==> config.mk <==
export PLATFORM = asap7
export DESIGN_NAME = fir_mac
export DESIGN_NICKNAME = d
export VERILOG_FILES = /design/src/rtl/fir_pkg.sv /design/src/rtl/fir_sat.sv /design/src/rtl/fir_mac.sv
export SDC_FILE = /design/constraint.sdc
export NUM_CORES = 1
export LEC_CHECK = 0
export ABC_AREA = 1
export BUFFER_PORTS_ARGS = -buffer_cell BUFx2_ASAP7_75t_R
export CAP_MARGIN = 20
export CORE_ASPECT_RATIO = 0.5
export CORE_MARGIN = 1.5
export CORE_UTILIZATION = 62
export CORNER = BC
export DETAILED_ROUTE_END_ITERATION = 7
export PLACE_DENSITY = 0.8
export SLEW_MARGIN = 15
export SYNTH_ARGS = -nofsm -noshare
export SYNTH_HDL_FRONTEND = slang
export SYNTH_SLANG_ARGS = --single-unit
export TNS_END_PERCENT = 20
==> constraint.sdc <==
# times in ps, capacitances in fF
create_clock -name clk -period 1040 [get_ports clk]
set_input_delay 312 -clock clk [delete_from_list [all_inputs] [get_ports clk]]
set_output_delay 312 -clock clk [all_outputs]
set_load 2 [all_outputs]
==> src/rtl/fir_pkg.sv <==
// Shared parameters, FSM state type and slot-index helper for the FIR MAC stage.
package fir_pkg;

  localparam int N_TAPS_DEF = 5;
  localparam int DW_DEF     = 8;
  localparam int CW_DEF     = 8;
  localparam int ACC_W_DEF  = 19;
  localparam int SHIFT_DEF  = 7;
  localparam int IDX_W      = 3;

  typedef enum logic [1:0] {
    IDLE = 2'd0,
    MAC  = 2'd1,
    DONE = 2'd2
  } state_t;

  // Slot holding x[n-k]: head is first folded into 0..n-1, then (h - k) wraps by +n.
  // Mod-2^IDX_W arithmetic is exact here because every final result is below n.
  function automatic logic [IDX_W-1:0] slot_idx(input logic [IDX_W-1:0] head,
                                                input logic [IDX_W-1:0] k,
                                                input logic [IDX_W-1:0] n);
    logic [IDX_W-1:0] h;
    h = (head >= n) ? head - n : head;
    return (h >= k) ? h - k : h + n - k;
  endfunction

endpackage

==> src/rtl/fir_sat.sv <==
// Combinational arithmetic right shift followed by clamp to the signed DW range.
module fir_sat #(
  parameter int ACC_W = 19,
  parameter int DW    = 8,
  parameter int SHIFT = 7
) (
  input  logic signed [ACC_W-1:0] i_acc,
  output logic signed [DW-1:0]    o_sat
);

  localparam logic signed [ACC_W-1:0] SAT_MAX = ACC_W'((2 ** (DW - 1)) - 1);
  localparam logic signed [ACC_W-1:0] SAT_MIN = ACC_W'(-(2 ** (DW - 1)));

  logic signed [ACC_W-1:0] w_sh;

  assign w_sh = i_acc >>> SHIFT;

  always_comb begin
    o_sat = w_sh[DW-1:0];
    if (w_sh > SAT_MAX) begin
      o_sat = SAT_MAX[DW-1:0];
    end else if (w_sh < SAT_MIN) begin
      o_sat = SAT_MIN[DW-1:0];
    end
  end

endmodule

==> src/rtl/fir_mac.sv <==
// Serial one-tap-per-cycle multiply-accumulate over a snapshotted sample window,
// with a staging coefficient bank committed at each window acceptance.
module fir_mac
  import fir_pkg::*;
#(
  parameter int N_TAPS = N_TAPS_DEF,
  parameter int DW     = DW_DEF,
  parameter int CW     = CW_DEF,
  parameter int ACC_W  = ACC_W_DEF,
  parameter int SHIFT  = SHIFT_DEF
) (
  input  logic                    clk,
  input  logic                    rst_n,
  input  logic [N_TAPS*DW-1:0]    i_taps_in,
  input  logic [IDX_W-1:0]        i_head,
  input  logic                    i_in_valid,
  output logic                    o_in_ready,
  input  logic                    i_coef_we,
  input  logic [IDX_W-1:0]        i_coef_addr,
  input  logic [CW-1:0]           i_coef_wdata,
  output logic signed [ACC_W-1:0] o_y,
  output logic signed [DW-1:0]    o_y_sat,
  output logic                    o_out_valid,
  input  logic                    i_out_ready,
  output logic                    o_busy
);

  localparam logic [IDX_W-1:0] N_IDX  = IDX_W'(N_TAPS);
  localparam logic [IDX_W-1:0] K_LAST = IDX_W'(N_TAPS - 1);

  state_t                  r_state;
  logic                    r_in_ready;
  logic                    r_out_valid;
  logic                    r_busy;
  logic signed [ACC_W-1:0] r_y;
  logic signed [DW-1:0]    r_y_sat;
  logic signed [ACC_W-1:0] r_acc;
  logic [IDX_W-1:0]        r_k;
  logic [IDX_W-1:0]        r_head;
  logic signed [DW-1:0]    r_taps     [N_TAPS];
  logic signed [CW-1:0]    r_coef_stg [N_TAPS];
  logic signed [CW-1:0]    r_coef_act [N_TAPS];

  logic [IDX_W-1:0]        w_slot;
  logic signed [DW-1:0]    w_x;
  logic signed [CW-1:0]    w_c;
  logic signed [DW+CW-1:0] w_prod;
  logic signed [ACC_W-1:0] w_prod_ext;
  logic signed [ACC_W-1:0] w_acc_nxt;
  logic signed [DW-1:0]    w_sat;

  assign w_slot     = slot_idx(r_head, r_k, N_IDX);
  assign w_x        = r_taps[w_slot];
  assign w_c        = r_coef_act[r_k];
  assign w_prod     = w_x * w_c;
  assign w_prod_ext = {{(ACC_W-DW-CW){w_prod[DW+CW-1]}}, w_prod};
  assign w_acc_nxt  = r_acc + w_prod_ext;

  fir_sat #(
    .ACC_W (ACC_W),
    .DW    (DW),
    .SHIFT (SHIFT)
  ) u_sat (
    .i_acc (w_acc_nxt),
    .o_sat (w_sat)
  );

  // Staging bank is written freely; the active bank only changes on acceptance.
  always_ff @(posedge clk or negedge rst_n) begin
    if (!rst_n) begin
      for (int i = 0; i < N_TAPS; i++) r_coef_stg[i] <= '0;
    end else if (i_coef_we && (i_coef_addr < N_IDX)) begin
      r_coef_stg[i_coef_addr] <= i_coef_wdata;
    end
  end

  always_ff @(posedge clk or negedge rst_n) begin
    if (!rst_n) begin
      r_state     <= IDLE;
      r_in_ready  <= 1'b1;
      r_out_valid <= 1'b0;
      r_busy      <= 1'b0;
      r_y         <= '0;
      r_y_sat     <= '0;
      r_acc       <= '0;
      r_k         <= '0;
      r_head      <= '0;
      for (int i = 0; i < N_TAPS; i++) begin
        r_taps[i]     <= '0;
        r_coef_act[i] <= '0;
      end
    end else begin
      case (r_state)
        IDLE: begin
          if (i_in_valid) begin
            for (int i = 0; i < N_TAPS; i++) r_taps[i] <= i_taps_in[i*DW +: DW];
            r_head     <= i_head;
            r_coef_act <= r_coef_stg;
            r_acc      <= '0;
            r_k        <= '0;
            r_in_ready <= 1'b0;
            r_busy     <= 1'b1;
            r_state    <= MAC;
          end
        end
        MAC: begin
          r_acc <= w_acc_nxt;
          r_k   <= r_k + 1'b1;
          if (r_k == K_LAST) begin
            r_y         <= w_acc_nxt;
            r_y_sat     <= w_sat;
            r_out_valid <= 1'b1;
            r_state     <= DONE;
          end
        end
        DONE: begin
          if (i_out_ready) begin
            r_out_valid <= 1'b0;
            r_busy      <= 1'b0;
            r_in_ready  <= 1'b1;
            r_state     <= IDLE;
          end
        end
        default: begin
          r_state <= IDLE;
        end
      endcase
    end
  end

  assign o_in_ready  = r_in_ready;
  assign o_out_valid = r_out_valid;
  assign o_busy      = r_busy;
  assign o_y         = r_y;
  assign o_y_sat     = r_y_sat;

endmodule

==> impl_metrics.ini, run 1 <==
[run_status]
run_status = complete, no violations

[logic_synthesis]
synth_seq_cells = 176
synthArstFlopShare_pct = 100
yosys.area_share.simple_pct = 19.8
synth-compound-area-share_pct = 19.5
synth_cell_types = 38
seq_area_frac_synth_pct = 37.5
synth_xor_area_share_pct = 5.17
synthAdderAreaFrac_pct = 8.69
synth_warnings = 1
synthCells = 1356
synth_area_um2 = 178
synth_comb_area_leader = simple AND/OR/NAND/NOR gates
avgSynthCellArea_um2 = 0.131
synth_top_flop_cell = DFFASRHQNx1

[sta]
worst_pin_slew_ps = 267
relSlewSlack_pct = 16.6
finalClockSkew_ps = 6.80
layout_min_cycle_time_ps = 927
setup-tns-final_ps = 0
fmax_ghz = 1.08
final_hold_viol_count = 0
rsz0062_at_grt = no
finalMaxSlewViolations = 0
finalSetupViolCount = 0
fin_crit_sh_pct = 89.2

[worst_setup_path]
arrival_ps = 971
crit_type = reg -> reg
path_max_fanout = 20
cp-end-kind = register
cp.required_ps = 1084
slowest_delay_ps = 66
crit_slowest_cell = DFFASRHQNx1
cp-start-kind = register

[route]
wl_per_cell_um = 2.01
ant_nets = 0
num_vias = 11800
finalWirelength_um = 3380
drc = 0
vias_per_cell = 7.00
dr.pass1.iters = 3
first_iter_violations = 403

[cells_and_area]
layout_commonest_cell = INVx1
diodes = 0
final_cell_mix = 269 x INVx1, 191 x AO21x1, 187 x NOR2x1
fillers = 1397
drive_gt1_share_pct = 17.6
syn_to_final_growth_pct = 11.9
fin_nets = 1718

[clock_tree]
clk_latency_ps = 63
cts_max_path_buffers = 2
cts_made_buffers = 17
cts_max_level = 4
cts-root-buf = BUFx8
hold_buffers = 0
cts_sinks = 176
cts_resized = 0
post-cts-setup-buffers = 0
cts_tree = done
clkTransAtPathRegs_ps = 12

[global_routing]
track_usage_pct = 10.5
grt_max_degree = 120
grt_pass1_wl_um = 5580
overflow = 0
grt_pass1_vias = 11100

[die]
fp.dieArea_um2 = 404
io_pins = 89
core_area_um2 = 278
dieWidth_um = 26.9
start_util_pct = 64.0
fp.dieH_um = 15.0
rows = 43

[placed_design]
io_buffer_count = 88
hpwl_um = 2610
gp_congestion = 0.589

[min_path]
hold_path_class = reg -> reg

[job]
drv_cap = 0
[Yosys cell counts, types with 16 or more instances]
master	instances	area [um2]
NOR2x1	187	16.4
AND2x2	56	4.90
FAx1	75	15.3
AND3x1	25	2.19
BUFx2	52	3.79
OAI21x1	38	4.43
DFFASRHQNx1	176	66.7
AO22x1	16	2.10
AO32x1	21	2.45
AO21x1	191	16.7
XOR2x2	49	7.86
AOI21x1	47	5.48
NAND2x1	68	5.95
INVx1	270	11.8
[cells by family (layout without fill, tap and decap cells)]
kind of cell,count (synthesis),after routing
xor+xnor,57,57
compound gates,341,341
flops,176,176
simple gates,375,375
fa+ha+maj,76,76
other cells,1,176
buf+inv,330,396
[layout make-up]
class / count / area [um2] / area share [%]
Clock buffer: 21 / 6.24 / 3.14
Clock inverter: 11 / 2.29 / 1.15
Inverter: 272 / 12.0 / 6.02
Multi-Input combinational cell: 849 / 94.5 / 47.5
Sequential cell: 176 / 66.7 / 33.5
Tap cell: 86 / 2.51 / 1.26
Tie cell: 176 / 7.70 / 3.87
Timing Repair Buffer: 92 / 7.07 / 3.55
[worst paths after layout]
path | start | end | slack (ps) | cells after the start
max | r_k[2] | o_y_sat[0] | 113 | 42
max reg2reg | r_k[2] | o_y_sat[0] | 113 | 42
min in group asynchronous | rst_n | o_y[17] | 256 | 1
min | o_y[18] | o_y[18] | 39 | 1
max in group asynchronous | rst_n | r_coef_act[21] | 624 | 3
min reg2reg | o_y[18] | o_y[18] | 39 | 1
[metal layers]
metal | routed length (um) | up-vias | global-route usage, %
M1 | - | 4340 | -
M2 | 1180 | 6588 | 24.5
M3 | 1740 | 765 | 21.7
M4 | 372 | 95 | 2.63
M5 | 84 | 0 | 2.11
M6 | 0 | 0 | 0
M7 | 0 | - | 0
[flip-flops by register name, summed over array words and instances (netlist names), 2 cells and up]
signal / flops
r_coef_act: 40
r_coef_stg: 40
r_taps: 40
o_y: 19
r_acc: 19
o_y_sat: 7
r_head: 3
r_k: 3
r_state: 2
[through the flow]
step	worst slack (ps)	std cells	hold WS, ps	utilization (%)	cell area (um2)
CTS	115	1682	38.9	71.5	199
finish	113	1683	38.8	71.7	199
global route	68.0	1683	40.6	71.7	199
floorplan	173	1531	37.0	-	185
global placement	141	1650	38.7	68.5	190
detailed placement	119	1650	38.8	68.5	190
[worst max-delay path, delay by kind of cell, from the launching register on]
kind                       cells  cell delay, ps
AOI/OAI and AO/OA             16             294
xor gates and xnor gates       3             121
adders and majority gates      5             157
buffers and inverters          8             131
DFF                            1              66
and+or+nand+nor               10             130
Power of run 1 is not shown: default switching activity piles up to over one toggle a cycle in this logic, so the estimate is an artifact.
==> run 2, diff against run 1 <==
--- a/config.mk
+++ b/config.mk
@@ -9,11 +9,11 @@
 export BUFFER_PORTS_ARGS = -buffer_cell BUFx2_ASAP7_75t_R
 export CAP_MARGIN = 20
 export CORE_ASPECT_RATIO = 0.5
-export CORE_MARGIN = 1.5
 export CORE_UTILIZATION = 62
 export CORNER = BC
 export DETAILED_ROUTE_END_ITERATION = 7
 export PLACE_DENSITY = 0.8
+export RECOVER_POWER = 25
 export SLEW_MARGIN = 15
 export SYNTH_ARGS = -nofsm -noshare
 export SYNTH_HDL_FRONTEND = slang
==> impl_metrics.ini, run 2 (synthesized netlist as in run 1, its figures left out) <==
[global_routing]
grt_max_degree = 110
track_usage_pct = 11.6
grt_pass1_wl_um = 5430
overflow = 0
grt_pass1_vias = 11200

[route]
vias_per_cell = 6.88
dr.pass1.iters = 4
num_vias = 11600
m2_length_um = 1140
drc = 0
first_iter_violations = 356
ant_nets = 0
wl_m3_um = 1690
wl_per_cell_um = 1.93
finalWirelength_um = 3260
m4_length_um = 357

[die]
dieWidth_um = 25.9
core_area_um2 = 284
start_util_pct = 62.7
rows = 44
io_pins = 89
fp.dieArea_um2 = 363
fp.dieH_um = 14.0

[cells_and_area]
final_cell_mix = 269 x INVx1, 191 x AO21x1, 187 x NOR2x1
drive_gt1_share_pct = 17.6
fin_nets = 1718
fillers = 1421
syn_to_final_growth_pct = 11.4
top_regs = r_coef_act (40), r_coef_stg (40), r_taps (40)
fin_util_pct = 69.9
multi_input_area_um2 = 94.5
layout_commonest_cell = INVx1
register_area_um2 = 66.7
diodes = 0

[clock_tree]
clk_latency_ps = 64
cts_made_buffers = 17
clkTransAtPathRegs_ps = 12
cts_max_path_buffers = 2
cts_tree = done
cts_sinks = 176
cts_max_level = 4
post-cts-setup-buffers = 0
hold_buffers = 0
cts_resized = 0
cts-root-buf = BUFx8

[sta]
fmax_ghz = 1.08
final_hold_viol_count = 0
fin_crit_sh_pct = 89.4
worst_pin_slew_ps = 360
finalMaxSlewViolations = 110
layout_min_cycle_time_ps = 930
relSlewSlack_pct = -12.5
rsz0062_at_grt = no
setup-tns-final_ps = 0
setup_ws_ps = 110
finalClockSkew_ps = 9.13
finalSetupViolCount = 0

[placed_design]
gp_congestion = 0.595
dp_slack_ps = 120
io_buffer_count = 88
hpwl_um = 2530

[job]
drv_cap = 1

[run_status]
violations = max-capacitance violations, max-slew violations
run_status = finished with violations

[worst_setup_path]
r2r-start = r_k[2]
path_max_fanout = 20
crit_slowest_cell = DFFASRHQNx1
crit_type = reg -> reg
cp-end-kind = register
cp-start-kind = register
cp.required_ps = 1084
r2r_cells = 42
slowest_delay_ps = 65
arrival_ps = 974
setup.worst_path.start = r_k[2]
r2r_slack_ps = 110
rr_endpoint = o_y_sat[4]

[min_path]
min_to = o_y[18]
hold_depth = 1
min_from = o_y[18]
hold_path_class = reg -> reg
==> run 2: cell types whose count changed in the layout (fill, tap and decap cells not counted) <==
cell          previous run  this run
INVx3                    1         3
INVx5                    5         3
CKINVDCx5p33             1         2
BUFx12                   4         2
BUFx6f                   1         0
BUFx16f                 17        16
INVx4                    2         3
BUFx3                    3         2
CKINVDCx6p67             3         1
BUFx2                   87        92
==> run 2: metal layers <==
metal,part of all wire [%],track usage (%),vias up
M7,0,0,-
M6,0,0,0
M5,2.2,2.35,0
M4,11,3.03,98
M3,52,24.4,662
M2,35,26.5,6484
M1,-,-,4341
==> run 2: stage by stage <==
step / hold slack [ps] / cells / instance area [um2]
floorplan: 37.0 / 1531 / 185
global placement: 39.0 / 1652 / 190
detailed placement: 38.6 / 1652 / 190
CTS: 38.8 / 1684 / 198
global route: 40.0 / 1685 / 198
finish: 38.7 / 1685 / 198
==> run 2: worst max path at each step <==
stage                 endpoint  slack (ps)  cells past startpoint
detailed placement  o_y_sat[2]         120                     42
global placement    o_y_sat[2]         140                     42
floorplan           o_y_sat[0]         173                     47
CTS                 o_y_sat[5]         116                     42
global route        o_y_sat[5]          66                     42
finish              o_y_sat[4]         110                     42
==> run 2: cell type report <==
| cell class | instances | share of cell area, % |
|---|---|---|
| clock buffer | 21 | 2.99 |
| clock inverter | 11 | 0.979 |
| inverter | 272 | 6.05 |
| multi-input combinational | 849 | 47.7 |
| sequential | 176 | 33.7 |
| tap | 88 | 1.30 |
| tie | 176 | 3.89 |
| timing repair buffer | 92 | 3.40 |
==> run 2: critical path: cells and delay by family, from the launching register on <==
family | cells | cell delay (ps)
fa+ha+maj | 5 | 155
buf+inv | 8 | 132
compound gates | 16 | 297
flops | 1 | 65
simple gates | 10 | 131
xor+xnor | 3 | 119
Power of run 2 is left out for the same reason.
